File: src/rtl/regfile_pkg.sv
// rtl/regfile_pkg.sv - shared defaults and width helpers for the multi-port register file
package regfile_pkg;

   localparam int DEFAULT_DATA_W   = 16;
   localparam int DEFAULT_NUM_REGS = 8;

   function automatic int selWidth(input int numRegs);
      return (numRegs > 1) ? $clog2(numRegs) : 1;
   endfunction

   function automatic int beWidth(input int dataW);
      return dataW / 8;
   endfunction

endpackage

File: src/rtl/regfile_scoreboard.sv
// rtl/regfile_scoreboard.sv - per-register busy bits with lock-over-clear priority
// Macro-independent; BYPASS selects whether the read view shows post-update busy bits.
module regfile_scoreboard
   import regfile_pkg::*;
#(
   parameter int NUM_REGS = DEFAULT_NUM_REGS,
   parameter int SEL_W    = selWidth(NUM_REGS),
   parameter int ZERO_R0  = 0,
   parameter bit BYPASS   = 1'b0
) (
   input  logic                I_clk,
   input  logic                I_reset,
   input  logic                enable,
   input  logic                lock,
   input  logic [SEL_W-1:0]    lockSelect,
   input  logic                clear,
   input  logic [SEL_W-1:0]    clearSelect,
   output logic [NUM_REGS-1:0] busyView
);

   logic [NUM_REGS-1:0] busy;
   logic [NUM_REGS-1:0] busyNext;

   // Lock is applied after clear so a new producer wins over a retiring write.
   always_comb begin
      busyNext = busy;
      for (int i = 0; i < NUM_REGS; i++) begin
         if (ZERO_R0 == 0 || i != 0) begin
            if (enable && clear && clearSelect == SEL_W'(i)) busyNext[i] = 1'b0;
            if (enable && lock && lockSelect == SEL_W'(i))   busyNext[i] = 1'b1;
         end
      end
   end

   always_ff @(posedge I_clk) begin
      if (I_reset) begin
         busy <= '0;
      end else begin
         busy <= busyNext;
      end
   end

   assign busyView = BYPASS ? busyNext : busy;

endmodule

File: src/rtl/regfile_mp.sv
// rtl/regfile_mp.sv - two-read one-write register file with byte enables and busy scoreboard
// Define REGFILE_BYPASS_EN for same-cycle write-to-read forwarding of data and busy.
module regfile_mp
   import regfile_pkg::*;
#(
   parameter int  DATA_W   = DEFAULT_DATA_W,
   parameter int  NUM_REGS = DEFAULT_NUM_REGS,
   parameter int  ZERO_R0  = 0,
   localparam int SEL_W    = selWidth(NUM_REGS),
   localparam int BE_W     = beWidth(DATA_W)
) (
   input  logic              I_clk,
   input  logic              I_reset,
   input  logic              I_enable,
   input  logic [SEL_W-1:0]  I_rA_select,
   input  logic [SEL_W-1:0]  I_rB_select,
   input  logic [SEL_W-1:0]  I_rD_select,
   input  logic [DATA_W-1:0] I_rD_in,
   input  logic              I_rD_write,
   input  logic [BE_W-1:0]   I_rD_be,
   input  logic              I_lock,
   input  logic [SEL_W-1:0]  I_lock_select,
   output logic [DATA_W-1:0] O_rA_out,
   output logic [DATA_W-1:0] O_rB_out,
   output logic              O_rA_busy,
   output logic              O_rB_busy
);

`ifdef REGFILE_BYPASS_EN
   localparam bit BYPASS = 1'b1;
`else
   localparam bit BYPASS = 1'b0;
`endif

   logic [NUM_REGS-1:0][DATA_W-1:0] regs;
   logic [NUM_REGS-1:0][DATA_W-1:0] regsNext;
   logic [NUM_REGS-1:0][DATA_W-1:0] readArr;
   logic [NUM_REGS-1:0]             busyView;
   logic [DATA_W-1:0]               rAData;
   logic [DATA_W-1:0]               rBData;
   logic                            rABusy;
   logic                            rBBusy;

   regfile_scoreboard #(
      .NUM_REGS (NUM_REGS),
      .SEL_W    (SEL_W),
      .ZERO_R0  (ZERO_R0),
      .BYPASS   (BYPASS)
   ) scoreboard (
      .I_clk       (I_clk),
      .I_reset     (I_reset),
      .enable      (I_enable),
      .lock        (I_lock),
      .lockSelect  (I_lock_select),
      .clear       (I_rD_write & (|I_rD_be)),
      .clearSelect (I_rD_select),
      .busyView    (busyView)
   );

   // Out-of-range selects never match a loop index, so they neither write nor read.
   always_comb begin
      regsNext = regs;
      for (int i = 0; i < NUM_REGS; i++) begin
         if ((ZERO_R0 == 0 || i != 0) && I_enable && I_rD_write && I_rD_select == SEL_W'(i)) begin
            for (int k = 0; k < BE_W; k++) begin
               if (I_rD_be[k]) regsNext[i][8*k +: 8] = I_rD_in[8*k +: 8];
            end
         end
      end
   end

   assign readArr = BYPASS ? regsNext : regs;

   always_comb begin
      rAData = '0;
      rBData = '0;
      rABusy = 1'b0;
      rBBusy = 1'b0;
      for (int i = 0; i < NUM_REGS; i++) begin
         if (I_rA_select == SEL_W'(i)) begin
            rAData = readArr[i];
            rABusy = busyView[i];
         end
         if (I_rB_select == SEL_W'(i)) begin
            rBData = readArr[i];
            rBBusy = busyView[i];
         end
      end
   end

   always_ff @(posedge I_clk) begin
      if (I_reset) begin
         regs <= '0;
      end else begin
         regs <= regsNext;
      end
   end

   always_ff @(posedge I_clk) begin
      if (I_reset) begin
         O_rA_out  <= '0;
         O_rB_out  <= '0;
         O_rA_busy <= 1'b0;
         O_rB_busy <= 1'b0;
      end else if (I_enable) begin
         O_rA_out  <= rAData;
         O_rB_out  <= rBData;
         O_rA_busy <= rABusy;
         O_rB_busy <= rBBusy;
      end
   end

endmodule

File: config.mk
export PLATFORM = ihp-sg13g2
export DESIGN_NAME = regfile_mp
export DESIGN_NICKNAME = d
export VERILOG_FILES = /design/src/rtl/regfile_pkg.sv /design/src/rtl/regfile_scoreboard.sv /design/src/rtl/regfile_mp.sv
export SDC_FILE = /design/constraint.sdc
export NUM_CORES = 1
export LEC_CHECK = 0
export ABC_AREA = 1
export BUFFER_PORTS_ARGS = -buffer_cell sg13g2_buf_4
export CORE_MARGIN = 20
export CORE_UTILIZATION = 40
export DETAILED_ROUTE_END_ITERATION = 7
export GPL_TIMING_DRIVEN = 1
export SYNTH_ARGS = -nofsm -noshare
export SYNTH_HDL_FRONTEND = slang
export SYNTH_SLANG_ARGS = --single-unit
File: constraint.sdc
create_clock -name I_clk -period 1.3 [get_ports I_clk]
set_input_delay 0.26 -clock I_clk [delete_from_list [all_inputs] [get_ports I_clk]]
set_output_delay 0.26 -clock I_clk [all_outputs]
set_load 0.005 [all_outputs]
==> results.cfg, run 1 <==
[worst_setup_path]
critical_path.cell_chain = buf_4 -> nand2_2 -> inv_4 -> buf_1 -> nand3_1 -> buf_2 -> o21ai_1 -> a21oi_1
critPathSlowestCell = nand3_1
crit_family = buffers and inverters
critPathCaptureType = flip-flop
critPathArrivalTime_ns = 1.32
reg2reg_slack_ns = 0.40
rr_startpoint = readArr[48]
critPathKind = in2reg
crit_fanout = 8
crit_required_ns = 1.56
slowest_delay_ns = 0.26
r2r_cells = 6
r2r_end = O_rB_out[0]
path_buf_inv = 4
cp-start-kind = primary input

[power_and_ir_drop]
ir_worst_vdd_uv = 26100
leakage_nw = 1550
power_density_mw_per_mm2 = 610

[global_route]
antenna_found_initial = 0
grt_usage = 0.0966
gr-total-overflow = 0
grt_pass1_wl_um = 69800
grt_max_degree = 17
grt_pass1_vias = 9665

[route]
viasPerCell = 5.69
drt-total-wl_um = 47400
ant_nets = 0
drc_errors = 0
firstDrtPassIters = 5
drtIter0Drc = 481
wire_per_inst_um = 28.1
vias = 9617

[clock_tree]
clk_latency_ns = 0.38
hold_buffers = 0
root_buffer = buf_8
cts_setup_buffers = 0
cts_tree = built
cts_sinks = 170
h-tree-depth = 5
post_cts_resize_count = 0
clockBufferDepth = 3
clk_pin_slew_ns = 0.03
cts_buffers = 49

[layout]
nets = 1718
final_cells = 1691
fin_util = 0.489
syn2layout_area_growth_pct = 20.4
drive_above_1_share = 0.132
antennaDiodeCount = 0

[timing]
worst_pin_slew_ns = 0.454
max_freq_ghz = 0.942
finalMaxSlewViolations = 0
hold_violations = 0
drv_fanout = 1
finalClockSkew_ns = 0.00776
period_needed_ns = 1.06
relSlewSlack = 0.819
layout_worst_path_cycle_share = 0.816
setup_violations = 0
rsz0062_at_grt = false

[logic_synthesis]
synthFlopType = dfrbpq_1
seq_area_frac_synth = 0.452
synth_area_per_cell_um2 = 13.6
synthTopCellsByArea = dfrbpq_1 45%, nor2_1 11%, a21oi_1 6.0%
ys_types = 23
postSynthCellCount = 1354
synth_area_mm2 = 0.0184
yosys-top-cells-count = 290 x nor2_1, 170 x dfrbpq_1, 126 x inv_1
synth_top_area_frac = 0.452
synth_top_cell_by_area = dfrbpq_1
synth-seq-cells = 170
yosys_warnings = 1
synth_most_common_cell = nor2_1

[min_path]
holdPathStages = 2
min_path_type = in2reg
holdPathEnd = readArr[110]
hp-start = I_reset

[place]
dp.cells = 1632
io_buffers = 68
hpwl_um = 37500
gp_congestion = 0.543

[die]
tap_cells = 0
die_w_um = 255
fp.coreArea_mm2 = 0.0454
dieHeight_um = 255
ios = 69
die_area_mm2 = 0.0649
rows = 56
initial_core_util = 0.406

[flow_run]
maxCapViolations = 0

[status]
violations = fanout limit
outcome = finished, violations left
## metrics by stage
stage / TNS [ns] / hold WS [ns] / setup slack, ns / total power, mW / area, µm²
2_1_floorplan: 0 / 0.274 / 0.281 / 7.79 / 19700
3_3_place_gp: -0.0663 / 0.290 / -0.0591 / 8.12 / 20600
3_5_place_dp: -0.0955 / 0.293 / -0.0656 / 8.13 / 20600
4_1_cts: 0 / 0.0590 / 0.296 / 13.6 / 22200
5_1_grt: 0 / 0.0465 / 0.242 / 13.9 / 22200
6_report: 0 / 0.0732 / 0.239 / 13.5 / 22200
## sequential cells by signal, indices dropped and copies added, names as in the netlist
signal and count:
O_rA_busy 1, O_rA_out 16, O_rB_busy 1, O_rB_out 16
readArr 128, scoreboard.busyView 8
## kinds of logic after synthesis
family                 after synthesis  share of synthesized area
other                                1                   0.000393
AO/OA/AOI/OAI                      234                      0.116
buffers and inverters              250                      0.120
flip-flops                         170                      0.452
AND/OR/NAND/NOR                    699                      0.312
## area by class of cell
cell class | instances | area (µm²)
clock buffers | 49 | 1500
clock inverters | 10 | 54.4
fillers | 2788 | 23200
inverters | 144 | 846
multi-input cells | 933 | 7890
flip-flops and latches | 170 | 8330
tie cells | 170 | 1230
repair buffers | 215 | 2340
## power by group
group,internal (mW),switching [mW],total (mW)
clock network,3.68,1.79,5.46
registers,7.21,0.0467,7.26
logic,0.278,0.543,0.820
## worst register-to-register path: stages (launching register included)
cell and delay, ns:
dfrbpq_1 0.16, inv_1 0.09, nor3_1 0.07, nor2_1 0.07, nand2_1 0.10, nor3_1 0.21
nor2b_1 0.06
## metal layers
metal | vias up | routed length [µm] | GRT usage | share of wire
Metal5 | - | 52 | 0 | 0.0011
Metal4 | 9 | 1710 | 0.00107 | 0.036
Metal3 | 284 | 25100 | 0.183 | 0.53
Metal2 | 4346 | 20600 | 0.204 | 0.43
Metal1 | 4978 | - | - | -
## layout by cell type (no fill, tap or decap)
| cell type | netlist | final |
|---|---|---|
| buf_16 | 0 | 16 |
| inv_4 | 8 | 8 |
| nor3_1 | 111 | 111 |
| nor4_2 | 2 | 2 |
| buf_1 | 39 | 92 |
| nand2_1 | 115 | 115 |
| tiehi | 1 | 170 |
| and3_1 | 1 | 1 |
| nand2_2 | 9 | 9 |
| nor2b_1 | 62 | 62 |
| a21o_1 | 2 | 2 |
| o21ai_1 | 109 | 109 |
| nor2_1 | 290 | 290 |
| buf_2 | 17 | 34 |
| buf_4 | 27 | 81 |
| a21oi_1 | 122 | 122 |
| dfrbpq_1 | 170 | 170 |
| inv_1 | 126 | 136 |
| nor3_2 | 12 | 12 |
| buf_8 | 23 | 41 |
| nor2_2 | 10 | 10 |
| nand3_1 | 87 | 87 |
| a21oi_2 | 1 | 1 |
| inv_2 | 10 | 10 |
## worst max-delay path by stage
stage | depth (start not counted) | startpoint | endpoint
6_report | 8 | I_enable | readArr[33]
5_1_grt | 8 | I_enable | readArr[33]
4_1_cts | 1 | O_rB_out[10] | O_rB_out[10]
3_5_place_dp | 8 | I_enable | readArr[33]
3_3_place_gp | 8 | I_enable | readArr[33]
2_1_floorplan | 9 | I_enable | readArr[31]
(Power assumes the default switching activity.)
==> inputs of run 2 (changes only) <==
--- a/config.mk
+++ b/config.mk
@@ -5,7 +5,7 @@
 export SDC_FILE = /design/constraint.sdc
 export NUM_CORES = 1
 export LEC_CHECK = 0
-export ABC_AREA = 1
+export ABC_AREA = 0
 export BUFFER_PORTS_ARGS = -buffer_cell sg13g2_buf_4
 export CORE_MARGIN = 20
 export CORE_UTILIZATION = 40
==> constraint.sdc (replaced) <==
create_clock -name I_clk -period 0.85 [get_ports I_clk]
set_input_delay 0.17 -clock I_clk [delete_from_list [all_inputs] [get_ports I_clk]]
set_output_delay 0.17 -clock I_clk [all_outputs]
set_load 0.005 [all_outputs]
==> results.cfg, run 2 <==
[status]
outcome = finished, violations left
violations = fanout limit, setup timing

[place]
gp_congestion = 0.513
hpwl_um = 36400
io_buffers = 68
placed_cell_area_mm2 = 0.0216

[die]
die_w_um = 249
die_area_mm2 = 0.0619
fp.coreArea_mm2 = 0.0425
dieHeight_um = 249
tap_cells = 0
ios = 69
initial_core_util = 0.410
rows = 54

[route]
wl_metal2_um = 20600
drt-total-wl_um = 45900
firstDrtPassIters = 5
vias = 9410
dr_wl_metal4_um = 1880
route.metal3.wl_um = 23300
top_layer = Metal5
drtIter0Drc = 493
ant_nets = 0
wire_per_inst_um = 29.3
viasPerCell = 6.02
drc_errors = 0

[logic_synthesis]
synth_area_per_cell_um2 = 16.5
synth_area_mm2 = 0.0175
ys_types = 30
yosys-top-cells-count = 196 x nand2_1, 178 x a21oi_1, 170 x dfrbpq_1
postSynthCellCount = 1059
synth_top_cell_by_area = dfrbpq_1
synth-seq-cells = 170
seq_area_frac_synth = 0.477
synthFlopType = dfrbpq_1
synth_most_common_cell = nand2_1
synthTopCellsByArea = dfrbpq_1 48%, a21oi_1 9.3%, nand2_1 8.2%
synth_top_area_frac = 0.477
yosys_warnings = 1

[power_and_ir_drop]
ir_worst_vdd_uv = 17200
p_total_mw = 21.2
p_int_mw = 17.5
combPwrFrac = 0.082
swShare = 0.172
leakage_nw = 1330
power.switching_mw = 3.65
pwr-share-seq = 0.525
power_density_mw_per_mm2 = 883
clock_power_share = 0.393

[global_route]
grt_pass1_wl_um = 68300
gr-total-overflow = 0
grt_usage = 0.0975
grt_pass1_vias = 9390
grt_max_degree = 17
antenna_found_initial = 0

[clock_tree]
clk_latency_ns = 0.37
cts_tree = built
cts_sinks = 170
clockBufferDepth = 3
root_buffer = buf_8
cts_buffers = 49
h-tree-depth = 5
clk_pin_slew_ns = 0.03

[timing]
layout_worst_path_cycle_share = 1.00
worst_slack_ns = -0.00155
fin_setup_tns_ns = -0.00155
worst_pin_slew_ns = 0.218
relSlewSlack = 0.913
max_freq_ghz = 1.17
setup_violations = 1
finalClockSkew_ns = 0.00653
hold_violations = 0
finalMaxSlewViolations = 0
drv_fanout = 1
period_needed_ns = 0.852
rsz0062_at_grt = true

[worst_setup_path]
crit_required_ns = 1.09
path_buf_inv = 0
rr_startpoint = readArr[61]
crit_family = compound AO/OA/AOI/OAI gates
critPathArrivalTime_ns = 1.09
cp-start-kind = flip-flop
critPathKind = reg2reg
critical_path.cell_chain = and2_1 -> a21oi_2 -> o21ai_1 -> a221oi_1 -> a21oi_1
worstSetupStartpoint = readArr[61]
critPathCaptureType = flip-flop
crit_fanout = 2
slowest_delay_ns = 0.22
critPathSlowestCell = a221oi_1

[layout]
drive_above_1_share = 0.224
seq_area_mm2 = 0.00844
largest_register_ffs = 128
layout_commonest_cell = nand2_1
nets = 1591
fin_util = 0.564
final_area_mm2 = 0.0240
multi_input_area_mm2 = 0.00791
nFillCells = 2308
syn2layout_area_growth_pct = 37.5
antennaDiodeCount = 0
final_cell_mix = 196 x nand2_1, 175 x a21oi_1, 170 x tiehi, 167 x buf_1, 119 x o21ai_1

[min_path]
min_path_type = in2reg
hp-start = I_reset

[flow_run]
maxCapViolations = 0
==> run 2: power groups by stage <==
stage / clock network (mW) / logic (mW) / registers (mW)
floorplan: 0 / 0.899 / 11.1
CTS: 8.39 / 1.63 / 11.1
detailed placement: 0 / 1.56 / 11.2
global route: 8.75 / 1.87 / 11.1
global placement: 0 / 1.54 / 11.2
finish: 8.33 / 1.73 / 11.1
==> run 2: kinds of logic after synthesis <==
| logic type | count (synthesis) | share of synthesized area |
|---|---|---|
| AO/OA/AOI/OAI | 380 | 0.214 |
| AND/OR/NAND/NOR | 326 | 0.150 |
| flip-flops | 170 | 0.477 |
| buffers and inverters | 119 | 0.0745 |
| multiplexers | 63 | 0.0838 |
| other | 1 | 0.000416 |
==> run 2: per-stage QoR <==
stage | instances | worst slack, ns | hold slack (ns)
after floorplan | 1228 | -0.0352 | 0.279
after global placement | 1456 | -0.235 | 0.302
after detailed placement | 1457 | -0.255 | 0.307
after CTS | 1536 | 0.00196 | 0.0325
after global routing | 1564 | -0.0613 | 0.0194
final | 1564 | -0.00155 | 0.0364
==> run 2: final timing paths <==
kind / to / slack [ns] / cells after the start
setup / recovery: O_rB_out[13] / -0.002 / 5
hold / removal: readArr[24] / 0.04 / 3
setup reg to reg: O_rB_out[13] / -0.002 / 5
hold reg to reg: readArr[52] / 0.32 / 2
==> run 2: layout make-up <==
cell class,instances,share of cell area
inverters,13,0.00318
clock buffers,49,0.0627
clock inverters,10,0.00227
multi-input cells,769,0.330
tie cells,170,0.0514
repair buffers,383,0.199
flip-flops and latches,170,0.352
==> run 2: timing repair <==
| action | 4_1_cts | 5_1_grt |
|---|---|---|
| setup buffers | 3 | 28 |
| hold buffers | 18 | 0 |
| setup endpoints to repair | 26 | 59 |
| endpoints found under the hold margin | 104 | 0 |
| pin swaps | 3 | 22 |
| resized for setup | 24 | 68 |
==> run 2: layer usage <==
layer / vias to the layer above / track usage
Metal1: 4737 / -
Metal2: 4297 / 0.215
Metal3: 353 / 0.177
Metal4: 23 / 0.00177
Metal5: - / 0
==> run 2: worst reg2reg max path, stage delays in order (launching register included) <==
cell	delay [ns]
dfrbpq_2	0.19
and2_1	0.08
a21oi_2	0.06
o21ai_1	0.07
a221oi_1	0.22
a21oi_1	0.10
==> inputs of run 3 (changes only) <==
--- a/config.mk
+++ b/config.mk
@@ -7,10 +7,13 @@
 export LEC_CHECK = 0
 export ABC_AREA = 0
 export BUFFER_PORTS_ARGS = -buffer_cell sg13g2_buf_4
+export CELL_PAD_IN_SITES_DETAIL_PLACEMENT = 1
+export CELL_PAD_IN_SITES_GLOBAL_PLACEMENT = 1
 export CORE_MARGIN = 20
 export CORE_UTILIZATION = 40
 export DETAILED_ROUTE_END_ITERATION = 7
 export GPL_TIMING_DRIVEN = 1
+export PLACE_DENSITY_LB_ADDON = 0.1
 export SYNTH_ARGS = -nofsm -noshare
 export SYNTH_HDL_FRONTEND = slang
 export SYNTH_SLANG_ARGS = --single-unit
==> constraint.sdc (replaced) <==
create_clock -name I_clk -period 1.1 [get_ports I_clk]
set_input_delay 0.22 -clock I_clk [delete_from_list [all_inputs] [get_ports I_clk]]
set_output_delay 0.22 -clock I_clk [all_outputs]
set_load 0.005 [all_outputs]
==> results.cfg, run 3 (synthesis gave the netlist of run 2 again) <==
[timing]
finalMaxSlewViolations = 0
worst_slack_ns = 0.107
drv_fanout = 1
max_freq_ghz = 1.01
period_needed_ns = 0.993
relSlewSlack = 0.907
worst_pin_slew_ns = 0.234
setup_violations = 0
rsz0062_at_grt = false
finalClockSkew_ns = 0.00969
layout_worst_path_cycle_share = 0.903
hold_violations = 0
fin_setup_tns_ns = 0

[worst_setup_path]
critPathSlowestCell = dfrbpq_1
critPathKind = reg2reg
crit_fanout = 3
crit_family = compound AO/OA/AOI/OAI gates
slowest_delay_ns = 0.21
path_buf_inv = 1
cp-start-kind = flip-flop
critical_path.cell_chain = mux2_1 -> a221oi_1 -> a21oi_1 -> nor3_1 -> buf_2 -> nor2_1
critPathArrivalTime_ns = 1.25
crit_required_ns = 1.36
critPathCaptureType = flip-flop

[route]
wire_per_inst_um = 34.2
firstDrtPassIters = 5
viasPerCell = 6.15
vias = 8991
ant_nets = 0
drtIter0Drc = 472
drt-total-wl_um = 50100
drc_errors = 0

[layout]
nFillCells = 2898
syn2layout_area_growth_pct = 28.2
largest_register_ffs = 128
final_cells = 1463
antennaDiodeCount = 0
drive_above_1_share = 0.176
final_cell_mix = 196 x nand2_1, 178 x a21oi_1, 170 x dfrbpq_1, 170 x tiehi, 119 x o21ai_1
nets = 1490
layout_commonest_cell = nand2_1
final_area_mm2 = 0.0224

[die]
die_w_um = 249
dieHeight_um = 249
tap_cells = 0
rows = 54
die_area_mm2 = 0.0619
ios = 69
fp.coreArea_mm2 = 0.0425
initial_core_util = 0.410

[power_and_ir_drop]
power_density_mw_per_mm2 = 727
combPwrFrac = 0.071
power.switching_mw = 2.91
p_int_mw = 13.4
clock_power_share = 0.403
leakage_nw = 1250
swShare = 0.179
ir_worst_vdd_uv = 23400
pwr-share-seq = 0.526

[place]
placed_cell_area_mm2 = 0.0208
gp_congestion = 0.507
dp_slack_ns = -0.166
hpwl_um = 40300
io_buffers = 68
dp.cells = 1404

[global_route]
grt.busiest_layer = Metal2
gr-total-overflow = 0
grt_usage = 0.108
grt_max_degree = 17
use_metal4 = 0.00389
grt.metal2_usage = 0.231
use_metal3 = 0.201
grt_pass1_vias = 9793
grt_pass1_wl_um = 74800
antenna_found_initial = 0

[clock_tree]
root_buffer = buf_8
cts_sinks = 170
h-tree-depth = 5
clk_pin_slew_ns = 0.03
clk_latency_ns = 0.38
cts_buffers = 49
hold_buffers = 0
cts_setup_buffers = 0
cts_tree = built
post_cts_resize_count = 0
clockBufferDepth = 3

[status]
violations = fanout limit
outcome = finished, violations left

[flow_run]
maxCapViolations = 0

[min_path]
min_path_type = in2reg
[run 3: cell count changes in the layout (fill, tap and decap cells not counted), sizes merged]
cell	before	now
dlygate4sd3	18	0
buf	414	331
[run 3: final cells by class]
cell class	instances	area, µm²	share of cell area
flip-flops and latches	170	8330	0.372
multi-input cells	769	7820	0.349
repair buffers	282	3360	0.150
clock buffers	49	1500	0.0672
tie cells	170	1230	0.0551
inverters	13	76.2	0.00341
clock inverters	10	54.4	0.00243
[run 3: layer usage]
metal,wire [µm],vias to the layer above
Metal1,-,4543
Metal2,22100,4209
Metal3,26200,227
Metal4,1740,12
Metal5,94,-
[run 3: final timing paths]
kind	startpoint	to	slack, ns	cells after the start
max	readArr[127]	O_rA_out[15]	0.11	6
min	I_lock_select[1]	scoreboard.busyView[7]	0.04	3
max reg2reg	readArr[127]	O_rA_out[15]	0.11	6
min reg2reg	readArr[32]	readArr[32]	0.31	2
[run 3: power groups by stage]
stage	Sequential, mW	Clock, mW	Combinational [mW]
floorplan	8.61	0	0.659
global placement	8.64	0	1.13
detailed placement	8.64	0	1.15
CTS	8.56	6.59	1.15
global route	8.57	6.87	1.27
finish	8.56	6.55	1.16
[run 3: worst min-delay path: stages]
cell,delay [ns]
buf_4,0.07
nand3_1,0.04
a21oi_1,0.05
[run 3: metrics by stage]
| stage | power [mW] | hold slack (ns) | utilization |
|---|---|---|---|
| 2_1_floorplan | 9.27 | 0.284 | - |
| 3_3_place_gp | 9.77 | 0.302 | 0.489 |
| 3_5_place_dp | 9.78 | 0.306 | 0.490 |
| 4_1_cts | 16.3 | 0.0223 | 0.526 |
| 5_1_grt | 16.7 | 0.0248 | 0.526 |
| 6_report | 16.3 | 0.0410 | 0.526 |
